===== src/rtl/memory_port_arbiter.sv =====
// memory_port_arbiter: shares one memory port between an instruction-fetch
// requester and a data (load/store) requester. One transaction is in flight
// at a time: IDLE (grant) -> ACCESS (MEM_LATENCY cycles) -> RESPOND (1 cycle).
// Optional build macro ARBITER_ROUND_ROBIN_EN: on simultaneous requests,
// alternate between requesters; otherwise data always wins.
module memory_port_arbiter #(
  parameter int MEM_LATENCY = 2
) (
  input  logic        clock,
  input  logic        reset,
  input  logic        fetch_req,
  input  logic [31:0] fetch_address,
  output logic        fetch_grant,
  output logic        fetch_valid,
  output logic [31:0] fetch_data,
  input  logic        data_req,
  input  logic        data_write,
  input  logic [31:0] data_address,
  input  logic [31:0] data_write_value,
  output logic        data_grant,
  output logic        data_valid,
  output logic [31:0] data_read_value,
  output logic        mem_enable,
  output logic        mem_write,
  output logic [31:0] mem_address,
  output logic [31:0] mem_write_value,
  input  logic [31:0] mem_read_value,
  output logic        busy
);

  typedef enum logic [1:0] {IDLE, ACCESS, RESPOND} state_e;

  localparam logic [3:0] CNT_INIT = 4'(MEM_LATENCY - 1);

  state_e      state_q, state_d;
  logic [3:0]  cnt_q, cnt_d;
  logic        last_q, last_d;   // last winner: 0 = fetch, 1 = data
  logic        win_q, win_d;     // current winner: 0 = fetch, 1 = data
  logic        wr_q, wr_d;       // current transaction is a data store
  logic [31:0] addr_q, addr_d;
  logic [31:0] wval_q, wval_d;
  logic [31:0] rdata_q, rdata_d;
  logic        pick_data;

  // Winner selection among concurrent requests
  always_comb begin
`ifdef ARBITER_ROUND_ROBIN_EN
    if (fetch_req && data_req) pick_data = ~last_q;
    else                       pick_data = data_req;
`else
    // last_winner is still tracked but has no effect on the decision
    pick_data = data_req | (data_req & last_q);
`endif
  end

  // Next-state, latch updates and grant generation
  always_comb begin
    state_d     = state_q;
    cnt_d       = cnt_q;
    last_d      = last_q;
    win_d       = win_q;
    wr_d        = wr_q;
    addr_d      = addr_q;
    wval_d      = wval_q;
    rdata_d     = rdata_q;
    fetch_grant = 1'b0;
    data_grant  = 1'b0;
    unique case (state_q)
      IDLE: begin
        if (!reset && (fetch_req || data_req)) begin
          fetch_grant = ~pick_data;
          data_grant  = pick_data;
          win_d       = pick_data;
          last_d      = pick_data;
          wr_d        = pick_data & data_write;
          addr_d      = pick_data ? data_address : fetch_address;
          if (pick_data) wval_d = data_write_value;
          cnt_d       = CNT_INIT;
          state_d     = ACCESS;
        end
      end
      ACCESS: begin
        if (cnt_q == 4'd0) begin
          rdata_d = wr_q ? 32'h0 : mem_read_value;
          state_d = RESPOND;
        end else begin
          cnt_d = cnt_q - 4'd1;
        end
      end
      RESPOND: state_d = IDLE;
      default: state_d = IDLE;
    endcase
  end

  // State and latch registers with synchronous reset
  always_ff @(posedge clock) begin
    if (reset) begin
      state_q <= IDLE;
      cnt_q   <= 4'd0;
      last_q  <= 1'b0;
      win_q   <= 1'b0;
      wr_q    <= 1'b0;
      addr_q  <= 32'h0;
      wval_q  <= 32'h0;
      rdata_q <= 32'h0;
    end else begin
      state_q <= state_d;
      cnt_q   <= cnt_d;
      last_q  <= last_d;
      win_q   <= win_d;
      wr_q    <= wr_d;
      addr_q  <= addr_d;
      wval_q  <= wval_d;
      rdata_q <= rdata_d;
    end
  end

  // Memory-side and response-side outputs derived from registered state
  always_comb begin
    mem_enable      = (state_q == ACCESS);
    mem_write       = (state_q == ACCESS) && wr_q;
    mem_address     = addr_q;
    mem_write_value = wval_q;
    busy            = (state_q != IDLE);
    fetch_valid     = (state_q == RESPOND) && !win_q && !reset;
    data_valid      = (state_q == RESPOND) &&  win_q && !reset;
    fetch_data      = rdata_q;
    data_read_value = rdata_q;
  end

endmodule


===== config.mk =====
export PLATFORM = asap7
export DESIGN_NAME = memory_port_arbiter
export DESIGN_NICKNAME = d
export VERILOG_FILES = /design/src/rtl/memory_port_arbiter.sv
export SDC_FILE = /design/constraint.sdc
export NUM_CORES = 1
export LEC_CHECK = 0
export CAP_MARGIN = 40
export CORE_MARGIN = 1
export CORE_UTILIZATION = 30
export CORNER = BC
export DETAILED_ROUTE_END_ITERATION = 6
export DONT_BUFFER_PORTS = 1
export PLACE_DENSITY_LB_ADDON = 0.08
export SYNTH_ARGS = -nofsm -noshare
export SYNTH_HDL_FRONTEND = slang
export SYNTH_SLANG_ARGS = --single-unit
export TNS_END_PERCENT = 20

===== constraint.sdc =====
# times in ps, capacitances in fF
create_clock -name clock -period 188 [get_ports clock]
set_input_delay 0 -clock clock [delete_from_list [all_inputs] [get_ports clock]]
set_output_delay 0 -clock clock [all_outputs]
set_load 1 [all_outputs]

==> Word-level counts from Yosys, hierarchy flattened <==
Cells that the tools add are included.
{ "classes": {"eq_ne": 5, "bitwise": 4, "n_mux": 12, "add_sub_neg": 1, "reduce_logical": 18} }
{ "op_table": {"columns": ["cell", "count"], "rows": [
  ["32-bit two-way mux", 2],
  ["4-bit two-way mux", 2],
  ["4-bit one-hot mux with 2 select lines", 1],
  ["1-bit logical AND", 6],
  ["2-bit AND reduction", 3],
  ["3-bit AND reduction", 2],
  ["4-bit logical NOT", 1],
  ["1-bit two-way mux", 4],
  ["2-bit two-way mux", 2],
  ["2-bit inequality test, second input constant", 2],
  ["2-bit one-hot mux with 2 select lines", 1],
  ["2-bit nonzero test", 2],
  ["4-bit by 1-bit subtractor with 4-bit output, second input constant", 1],
  ["1-bit AND", 2],
  ["2-bit by 1-bit equality test with 1-bit output, second input constant", 1],
  ["2-bit equality test, second input constant", 1],
  ["1-bit logical NOT", 2],
  ["2-bit logical NOT", 1],
  ["2-bit by 1-bit inequality test with 1-bit output, second input constant", 1],
  ["1-bit logical OR", 1],
  ["1-bit NOT", 1],
  ["1-bit OR", 1]
]} }
{ "totals": {"regBits": 104, "output_inout_bits": 135, "wordCells": 47, "in_bits": 133} }

==> Logic depth before layout (Yosys ltp) <==
Gate-level depths: netlist of run 1.
{ "logic_depth": {"depth_word": 5, "ltp_mapped": 6, "mapped_depth_nobuf": 5} }

==> Worst setup path after synthesis of run 1 <==
OpenSTA, ideal clock, no wires.
{ "synth_path": {"path_type": "register -> register", "from": "register cnt_q[0]", "to": "register rdata_q[23] (netlist: data_read_value[23])", "path_stages_with_launch": 7, "path_buffers": 2, "arrival_ps": 163.8, "t_required_ps": 172.9, "setup_slack_ps": 9.1, "path_cell_list": "DFFHQNx1 -> AND4x1 -> AND3x2 -> BUFx6f -> BUFx12f -> AND3x1 -> OA21x2"} }
{ "synth_between": {"elab_chain_len": 2} }
{ "synth_lines": {"columns": ["element", "line", "text"], "rows": [
  ["from (decl)", "36", "logic [3:0] cnt_q, cnt_d;"],
  ["from (signal assigned)", "108", "cnt_q <= cnt_d;"],
  ["4-bit logical NOT", "83", "if (cnt_q == 4'd0) begin"],
  ["2-bit AND reduction (no line)", null, null],
  ["to (signal assigned)", "114", "rdata_q <= rdata_d;"],
  ["to (decl)", "42", "logic [31:0] rdata_q, rdata_d;"]
]} }
No other way between the ends.
A chain may end at the register's enable or synchronous reset.

==> Worst setup path in the final report of run 1 <==
{ "layout_path": {"from": "register cnt_q[1]", "to": "register rdata_q[18] (netlist: data_read_value[18])"} }
The elaborated chain is that of the path after synthesis.

==> results.sh, run 1 <==
export IMPL_h_tree_depth=3
export IMPL_synthCells=607
export IMPL_synthTopCellsByCount="DFFHQNx1, INVx1, AO21x1"
export IMPL_cp_start_kind="flip-flop"
export IMPL_dpl_worst_slack_ps=-0.197
export IMPL_hold_path_class="in -> reg"
export IMPL_synth_ff_type="DFFHQNx1"
export IMPL_synthArstFlopShare_pct=0
export IMPL_drt_total_wl_mm=1.87
export IMPL_hold_viol_final=68
export IMPL_io_buffers=0
export IMPL_crit_arrival_ps=230
export IMPL_cts_reportedPaths_clkPinSlew_ps=30
export IMPL_synth_seq_cells=104
export IMPL_p_sw_share_pct=30.7
export IMPL_drc_errors=0
export IMPL_tritoncts="done"
export IMPL_dr_pass1_iters=4
export IMPL_worst_setup_path_type="reg -> reg"
export IMPL_drv_slew=0
export IMPL_multi_input_area_um2=30.3
export IMPL_p_leak_nw=60.3
export IMPL_drtAntennaViolNets=0
export IMPL_stdcell_count=999
export IMPL_post_drt_wl_per_cell_um=1.87
export IMPL_placed_cells=666
export IMPL_finalSetupViolCount=0
export IMPL_syn_to_final_growth_pct=34.3
export IMPL_yosys_warnings=1
export IMPL_pin_count=268
export IMPL_ir_worst_vdd_uv=5930
export IMPL_hold_worst_slack_ps=-20.1
export IMPL_syn_area_um2=72.0
export IMPL_period_minus_slack_ps=185
export IMPL_p_int_mw=1.35
export IMPL_syn_nets=740
export IMPL_clk_latency_ps=52
export IMPL_setup_ws_ps=3.32
export IMPL_vias=6165
export IMPL_powerDensity_mw_per_mm2=20200
export IMPL_max_cap_violations=0
export IMPL_synth_top_area_share_pct=42.1
export IMPL_avgViaCountPerCell=6.17
export IMPL_seqCellArea_um2=30.3
export IMPL_rsz0062_at_grt="yes"
export IMPL_track_usage_pct=6.71
export IMPL_syn_avg_cell_area_um2=0.119
export IMPL_critPathRequiredTime_ps=233
export IMPL_synthTopCellsByArea="DFFHQNx1, AO21x1, AND3x1"
export IMPL_gp_congestion=0.528
export IMPL_grt_max_degree=39
export IMPL_fmax_ghz=5.41
export IMPL_end_kind="flip-flop"
export IMPL_num_fill_cells=1163
export IMPL_core_area_um2=238
export IMPL_path_max_fanout=23
export IMPL_numCtsBuffers=9
export IMPL_grt_pass1_vias=5324
export IMPL_yosysSeqAreaShare_pct=42.1
export IMPL_placementRows=57
export IMPL_fin_worst_skew_ps=3.84
export IMPL_cts_root_buf="BUFx4"
export IMPL_num_antenna_cells=0
export IMPL_die_y_um=17.5
export IMPL_power_frac_clock_pct=25.7
export IMPL_nets=1013
export IMPL_finalCritPeriodShare_pct=98.2
export IMPL_max_slew_margin_pct=71.5
export IMPL_yosys_area_top_type="DFFHQNx1"
export IMPL_clockBufferDepth=2
export IMPL_seqPwrFrac_pct=48.5
export IMPL_grt_pass1_wl_mm=2.60
export IMPL_synth_cell_type_count=26
export IMPL_drt_initial_drc_count=73
export IMPL_power_switching_mw=0.598
export IMPL_start_util_pct=30.3
export IMPL_synth_most_common_cell="DFFHQNx1"
export IMPL_drive_gt1_share_pct=52.4
export IMPL_worst_pin_slew_ps=91.0
export IMPL_comb_power_share_pct=25.7
export IMPL_chipWidth_um=17.5
export IMPL_status="complete, but fails checks"
export IMPL_dieArea_um2=306
export IMPL_cts_sinks=104
export IMPL_violations="negative hold slack"
export IMPL_grt_overflow=0
export IMPL_hpwl_mm=1.24
==> metal layers <==
| layer | GRT usage [%] | vias to the layer above | wire, µm |
|---|---|---|---|
| M1 | - | 2468 | - |
| M2 | 13.7 | 3112 | 683 |
| M3 | 12.8 | 436 | 859 |
| M4 | 4.12 | 149 | 209 |
| M5 | 2.41 | 0 | 120 |
| M6 | 0 | 0 | 0 |
| M7 | 0 | - | 0 |
==> power by group through the flow <==
stage	clock (mW)	combinational [mW]	sequential [mW]
3_5_place_dp	0	0.335	0.979
6_report	0.502	0.501	0.946
4_1_cts	0.517	0.416	0.946
3_3_place_gp	0	0.334	0.979
5_1_grt	0.538	0.527	0.950
2_1_floorplan	0	0.331	0.976
==> worst max-delay path, cell delays in order, from the launching register on <==
cell and delay, ps:
DFFHQNx1 43, AND4x1 27, AND3x2 28, BUFx6f 21, AND3x1 21, BUFx2 13, OA21x2 14
==> cell families after synthesis <==
| kind of cell | Yosys count | synth area share, % |
|---|---|---|
| AOI/OAI and AO/OA | 161 | 22.3 |
| and+or+nand+nor | 160 | 19.8 |
| buffers and inverters | 182 | 15.8 |
| DFF | 104 | 42.1 |
==> layout make-up <==
cell class                 instances  area share, %
sequential                       104           31.4
multi-input combinational        321           31.4
timing repair buffer             339           26.7
inverter                         105           4.86
tap                              114           3.44
clock inverter                     7           1.28
clock buffer                       9          0.951
==> repair_timing <==
| item | in CTS | in global routing |
|---|---|---|
| setup endpoints to repair | 2 | 15 |
| pin swaps | 2 | 2 |
| hold buffers | 139 | 168 |
| gates resized for setup | 2 | 2 |
| setup buffers | 5 | 5 |
| endpoints found under the hold margin | 103 | 99 |
==> worst paths after layout <==
check / start / to / slack, ps / cells past startpoint
worst max-delay path: cnt_q[1]$_SDFFE_PP0P_ / data_read_value[18]$_SDFFE_PP0P_ / 3 / 6
worst min-delay path: data_write_value[10] / mem_write_value[10]$_SDFFE_PP0P_ / -20 / 4
worst max register to register: cnt_q[1]$_SDFFE_PP0P_ / data_read_value[18]$_SDFFE_PP0P_ / 3 / 6
worst min register to register: win_q$_SDFFE_PP0P_ / win_q$_SDFFE_PP0P_ / 38 / 1
==> state kept, by name, summed over array words and instances, names as in the netlist <==
| name | count |
|---|---|
| cnt_q | 4 |
| data_read_value | 32 |
| mem_address | 32 |
| mem_write_value | 32 |
| state_q | 2 |
| win_q | 1 |
| wr_q | 1 |
==> layout by cell type, fill, tap and decap left out <==
| master | synthesis | final |
|---|---|---|
| INVx2 | 5 | 4 |
| AND3x1 | 67 | 67 |
| NOR2x1 | 37 | 37 |
| OR4x1 | 3 | 3 |
| AO21x1 | 81 | 81 |
| OAI21x1 | 2 | 2 |
| INVx8 | 0 | 1 |
| INVx1 | 100 | 100 |
| BUFx4 | 0 | 9 |
| BUFx3 | 9 | 21 |
| BUFx6f | 7 | 11 |
| BUFx2 | 58 | 307 |
| OR4x2 | 1 | 1 |
| AND4x1 | 4 | 4 |
| CKINVDCx5p33 | 0 | 1 |
| CKINVDCx8 | 0 | 1 |
| AOI211x1 | 1 | 1 |
| OAI22x1 | 2 | 2 |
| INVx6 | 0 | 3 |
| AND2x2 | 34 | 34 |
| INVx5 | 0 | 1 |
| NAND2x1 | 10 | 10 |
| OA21x2 | 35 | 35 |
| NOR3x1 | 1 | 1 |
| DFFHQNx1 | 104 | 104 |
| OR2x2 | 1 | 1 |
| AND3x2 | 1 | 1 |
| OA211x2 | 31 | 31 |
| AOI21x1 | 9 | 9 |
| INVx4 | 0 | 1 |
| NAND2x2 | 1 | 1 |
==> through the flow <==
| stage | setup TNS (ps) | area [µm²] | utilization [%] | hold WS [ps] | power [mW] |
|---|---|---|---|---|---|
| floorplan | 0 | 72.0 | - | 3.58 | 1.31 |
| global placement | 0 | 71.1 | 29.9 | -2.45 | 1.31 |
| detailed placement | -0.197 | 71.1 | 29.9 | -2.63 | 1.31 |
| CTS | 0 | 83.9 | 35.3 | -45.9 | 1.88 |
| global route | -21.6 | 96.6 | 40.7 | -22.4 | 2.01 |
| finish | 0 | 96.6 | 40.7 | -20.1 | 1.95 |
Note: power is estimated with default switching activity, not from simulation.
==> inputs of run 2 (changes only) <==
--- a/config.mk
+++ b/config.mk
@@ -11,7 +11,7 @@
 export CORNER = BC
 export DETAILED_ROUTE_END_ITERATION = 6
 export DONT_BUFFER_PORTS = 1
-export PLACE_DENSITY_LB_ADDON = 0.08
+export PLACE_DENSITY = 0.52
 export SYNTH_ARGS = -nofsm -noshare
 export SYNTH_HDL_FRONTEND = slang
 export SYNTH_SLANG_ARGS = --single-unit
==> run 2 against run 1 <==
The flow still finishes with violations (negative hold slack). Critical path type unchanged. Maximum frequency grew 1.1%. First-iteration DRC count grew 59%. Non-clock buffer count grew 5. Die area is the same. Cell count grew 0.50%. Utilization grew 0.42 points. Global-route usage grew 0.17 points. Critical path depth is the same. Clock skew shrank 0.64 ps. Total power grew 2.6%.
==> results.sh, run 2 (synthesized netlist as in run 1, its figures left out) <==
export IMPL_r2r_start="cnt_q[1]$_SDFFE_PP0P_"
export IMPL_drv_slew=0
export IMPL_end_kind="flip-flop"
export IMPL_drt_total_wl_mm=1.98
export IMPL_final_common_cell="BUFx2"
export IMPL_cts_sinks=104
export IMPL_crit_chain="AND4x1, AND3x2, BUFx6f, AND3x1, BUFx2, OA21x2"
export IMPL_p_leak_nw=61.0
export IMPL_cp_slowest_cell="DFFHQNx1"
export IMPL_tritoncts="done"
export IMPL_ir_worst_vdd_uv=5670
export IMPL_fin_area_um2=97.6
export IMPL_clk_latency_ps=50
export IMPL_finalSetupViolCount=0
export IMPL_placementRows=57
export IMPL_crit_buf_inv=2
export IMPL_vias=6257
export IMPL_hold_path_class="in -> reg"
export IMPL_drc_errors=0
export IMPL_drtAntennaViolNets=0
export IMPL_clockBufferDepth=2
export IMPL_drive_gt1_share_pct=52.7
export IMPL_pin_count=268
export IMPL_nets=1018
export IMPL_hold_start="mem_read_value[28]"
export IMPL_worst_setup_path_type="reg -> reg"
export IMPL_stdcell_count=1004
export IMPL_crit_family="simple AND/OR/NAND/NOR gates"
export IMPL_avgViaCountPerCell=6.23
export IMPL_hpwl_mm=1.31
export IMPL_period_minus_slack_ps=183
export IMPL_cp_start_kind="flip-flop"
export IMPL_dpl_worst_slack_ps=11.4
export IMPL_placed_cells=674
export IMPL_dieArea_um2=306
export IMPL_gp_congestion=0.556
export IMPL_placed_area_um2=71.9
export IMPL_max_cap_violations=0
export IMPL_fmax_ghz=5.47
export IMPL_worst_pin_slew_ps=90.0
export IMPL_hold_viol_final=71
export IMPL_core_area_um2=238
export IMPL_cts_reportedPaths_clkPinSlew_ps=24
export IMPL_post_drt_wl_per_cell_um=1.97
export IMPL_num_antenna_cells=0
export IMPL_cts_root_buf="BUFx4"
export IMPL_utilization_pct=41.1
export IMPL_grt_max_degree=35
export IMPL_chipWidth_um=17.5
export IMPL_setup_ws_ps=5.28
export IMPL_max_slew_margin_pct=71.9
export IMPL_status="complete, but fails checks"
export IMPL_track_usage_pct=6.88
export IMPL_violations="negative hold slack"
export IMPL_grt_overflow=0
export IMPL_total_power_mw=2.00
export IMPL_hold_worst_slack_ps=-15.3
export IMPL_finalCritPeriodShare_pct=97.2
export IMPL_grt_pass1_vias=5395
export IMPL_rsz0062_at_grt="yes"
export IMPL_dr_pass1_iters=4
export IMPL_grt_pass1_wl_mm=2.68
export IMPL_crit_arrival_ps=225
export IMPL_start_util_pct=30.3
export IMPL_most_common_layout_cells="BUFx2, DFFHQNx1, INVx1, AO21x1, AND3x1"
export IMPL_h_tree_depth=3
export IMPL_powerDensity_mw_per_mm2=20500
export IMPL_syn_to_final_growth_pct=35.6
export IMPL_die_y_um=17.5
export IMPL_fin_worst_skew_ps=3.20
export IMPL_numCtsBuffers=9
export IMPL_critPathRequiredTime_ps=231
export IMPL_drt_initial_drc_count=116
export IMPL_io_buffers=0
export IMPL_slowest_delay_ps=43
export IMPL_critPathLaunch="cnt_q[1]$_SDFFE_PP0P_"
export IMPL_path_max_fanout=24
==> run 2: cell types whose count changed in the layout (fill, tap and decap cells not counted), sizes merged <==
| cell | delta |
|---|---|
| BUF | +7 |
| CKINVDC | +1 |
| INV | -3 |
==> run 2: report_power, final <==
part           switching [mW]  leakage (nW)  total (mW)  internal [mW]
Combinational           0.237          42.6       0.530          0.292
Sequential             0.0266          16.9       0.946          0.919
Clock                   0.313          1.55       0.523          0.211
==> run 2: worst reg2reg max path, stage delays in order, from the launching register on <==
cell and delay (ps):
DFFHQNx1 43, AND4x1 26, AND3x2 28, BUFx6f 22
AND3x1 29, BUFx2 13, OA21x2 14
==> run 2: per-stage QoR <==
stage | setup TNS, ps | hold WS (ps)
CTS | 0 | -42.7
detailed placement | 0 | -2.92
finish | 0 | -15.3
global route | -3.50 | -19.5
global placement | 0 | -2.94
floorplan | 0 | 3.58
==> run 2: repair_timing <==
item                                    CTS  global route
resized for setup                         0             2
gates cloned                              0             1
setup buffers                             2             1
pin swaps                                 1             3
endpoints found under the hold margin   104            89
hold buffers                            141           169
endpoints found under the setup margin    1            12
==> run 2: area by class of cell <==
| class | count | area, µm² |
|---|---|---|
| well taps | 114 | 3.32 |
| fillers | 1135 | 140 |
| flip-flops and latches | 104 | 30.3 |
| multi-input cells | 321 | 30.3 |
| repair buffers | 344 | 26.5 |
| inverters | 105 | 4.67 |
| clock inverters | 5 | 1.14 |
| clock buffers | 11 | 1.39 |
==> run 2: worst paths after layout <==
kind | end | slack, ps | cells past startpoint
min | data_read_value[28]$_SDFFE_PP0P_ | -15 | 4
min reg2reg | mem_address[6]$_SDFFE_PP0P_ | 49 | 2
max | data_read_value[25]$_SDFFE_PP0P_ | 5 | 6
max reg2reg | data_read_value[25]$_SDFFE_PP0P_ | 5 | 6
==> run 2: per-layer routing <==
metal | vias to the layer above | wire (µm) | GRT usage, %
M7 | - | 0 | 0
M6 | 0 | 0 | 0
M5 | 0 | 130 | 3.12
M4 | 154 | 262 | 4.17
M3 | 501 | 909 | 12.8
M2 | 3124 | 673 | 13.9
M1 | 2478 | - | -
==> inputs of run 3 (changes only) <==
==> constraint.sdc (replaced) <==
# times in ps, capacitances in fF
create_clock -name clock -period 188 [get_ports clock]
set_input_delay 18.8 -clock clock [delete_from_list [all_inputs] [get_ports clock]]
set_output_delay 18.8 -clock clock [all_outputs]
set_load 1 [all_outputs]
==> run 3 against run 2 <==
The run ends with negative setup slack unresolved. Routed wire length about the same. Largest power group unchanged. Register-to-register slack worse by 2 ps. Cell count down 3.9%. Critical endpoint is now data_grant. Hold slack better by 18 ps. Highest routed layer unchanged.
==> results.sh, run 3 (synthesized netlist as in run 1, its figures left out) <==
export IMPL_status="complete, but fails checks"
export IMPL_violations="negative setup slack"
export IMPL_placed_area_um2=71.2
export IMPL_clockBufferDepth=2
export IMPL_nets=979
export IMPL_fin_worst_skew_ps=3.63
export IMPL_finalCritPeriodShare_pct=101
export IMPL_fin_setup_tns_ps=-1.90
export IMPL_setup_ws_ps=-1.90
export IMPL_grt_max_degree=50
export IMPL_gp_congestion=0.570
export IMPL_post_drt_wl_per_cell_um=2.05
export IMPL_finalSetupViolCount=1
export IMPL_grtUsagem4_pct=3.97
export IMPL_grt_overflow=0
export IMPL_avgViaCountPerCell=6.49
export IMPL_vias=6266
export IMPL_tritoncts="done"
export IMPL_syn_to_final_growth_pct=31.1
export IMPL_cp_start_kind="flip-flop"
export IMPL_pin_count=268
export IMPL_num_antenna_cells=0
export IMPL_rsz0062_at_grt="yes"
export IMPL_drc_errors=0
export IMPL_total_power_mw=2.01
export IMPL_cts_root_buf="BUFx4"
export IMPL_grt_busiest_layer="M2"
export IMPL_critPathRequiredTime_ps=169
export IMPL_reg2reg_depth=6
export IMPL_p_leak_nw=58.6
export IMPL_grt_pass1_vias=5477
export IMPL_h_tree_depth=3
export IMPL_grt_pass1_wl_mm=2.63
export IMPL_regToRegSetupSlack_ps=3
export IMPL_placed_cells=669
export IMPL_most_common_layout_cells="BUFx2, DFFHQNx1, INVx1, AO21x1, AND3x1"
export IMPL_clk_latency_ps=50
export IMPL_max_slew_margin_pct=72.7
export IMPL_wl_m3_um=885
export IMPL_use_m2_pct=13.6
export IMPL_fin_area_um2=94.4
export IMPL_m4_wirelength_um=247
export IMPL_hpwl_mm=1.28
export IMPL_ir_worst_vdd_uv=6600
export IMPL_cts_reportedPaths_clkPinSlew_ps=26
export IMPL_hold_path_class="in -> reg"
export IMPL_worst_setup_path_type="reg -> out"
export IMPL_dpl_worst_slack_ps=12.5
export IMPL_io_buffers=0
export IMPL_drtAntennaViolNets=0
export IMPL_hold_viol_final=0
export IMPL_hold_worst_slack_ps=3.17
export IMPL_start_util_pct=30.3
export IMPL_die_y_um=17.5
export IMPL_worst_pin_slew_ps=87.3
export IMPL_fmax_ghz=5.27
export IMPL_powerDensity_mw_per_mm2=21300
export IMPL_num_fill_cells=1082
export IMPL_end_kind="output port"
export IMPL_drt_total_wl_mm=1.97
export IMPL_dr_pass1_iters=4
export IMPL_drv_slew=0
export IMPL_dieArea_um2=306
export IMPL_stdcell_count=965
export IMPL_drive_gt1_share_pct=50.8
export IMPL_numCtsBuffers=9
export IMPL_final_common_cell="BUFx2"
export IMPL_cts_sinks=104
export IMPL_placementRows=57
export IMPL_drt_initial_drc_count=119
export IMPL_utilization_pct=39.7
export IMPL_m3_usage_pct=12.3
export IMPL_core_area_um2=238
export IMPL_chipWidth_um=17.5
export IMPL_track_usage_pct=6.75
export IMPL_wl_m2_um=692
export IMPL_path_max_fanout=6
export IMPL_period_minus_slack_ps=190
export IMPL_max_cap_violations=0
export IMPL_crit_arrival_ps=171
export IMPL_min_path_cells=4
## run 3: report_power, final
part	switching, mW	internal, mW	leakage [nW]	total, mW
combinational	0.227	0.269	39.9	0.497
sequential	0.0266	0.919	16.9	0.946
clock	0.305	0.262	1.82	0.567
## run 3: area by class of cell
class	count	area, µm²	share of cell area (%)
inverter	105	4.69	4.97
clock inverter	3	0.335	0.355
multi-input combinational	321	30.5	32.3
clock buffer	13	1.82	1.93
tap	114	3.32	3.52
timing repair buffer	305	23.4	24.8
sequential	104	30.3	32.1
## run 3: path summary, 6_finish.rpt
kind | to | from
min | mem_write_value[23]$_SDFFE_PP0P_ | data_write_value[23]
max reg2reg | data_read_value[8]$_SDFFE_PP0P_ | state_q[1]$_SDFFE_PP0P_
min reg2reg | win_q$_SDFFE_PP0P_ | win_q$_SDFFE_PP0P_
max | data_grant | state_q[1]$_SDFFE_PP0P_
## run 3: repair_timing
item / in CTS / in global routing
resized for setup: 4 / 6
pin swaps: 2 / 3
endpoints found under the setup margin: 3 / 35
setup buffers: 6 / 3
gates cloned: 2 / 1
hold buffers: 139 / 129
hold endpoints to repair: 102 / 64
## run 3: critical path, cell delays in order, from the launching register on
cell and delay, ps:
DFFHQNx1 46, BUFx6f 16, INVx3 4, OR4x2 30
INVx2 9, BUFx6f 14
## run 3: layer usage
metal,share of wire [%],vias to the layer above
M7,0,-
M4,13,162
M3,45,542
M1,-,2400
M6,0,0
M5,7.5,0
M2,35,3162
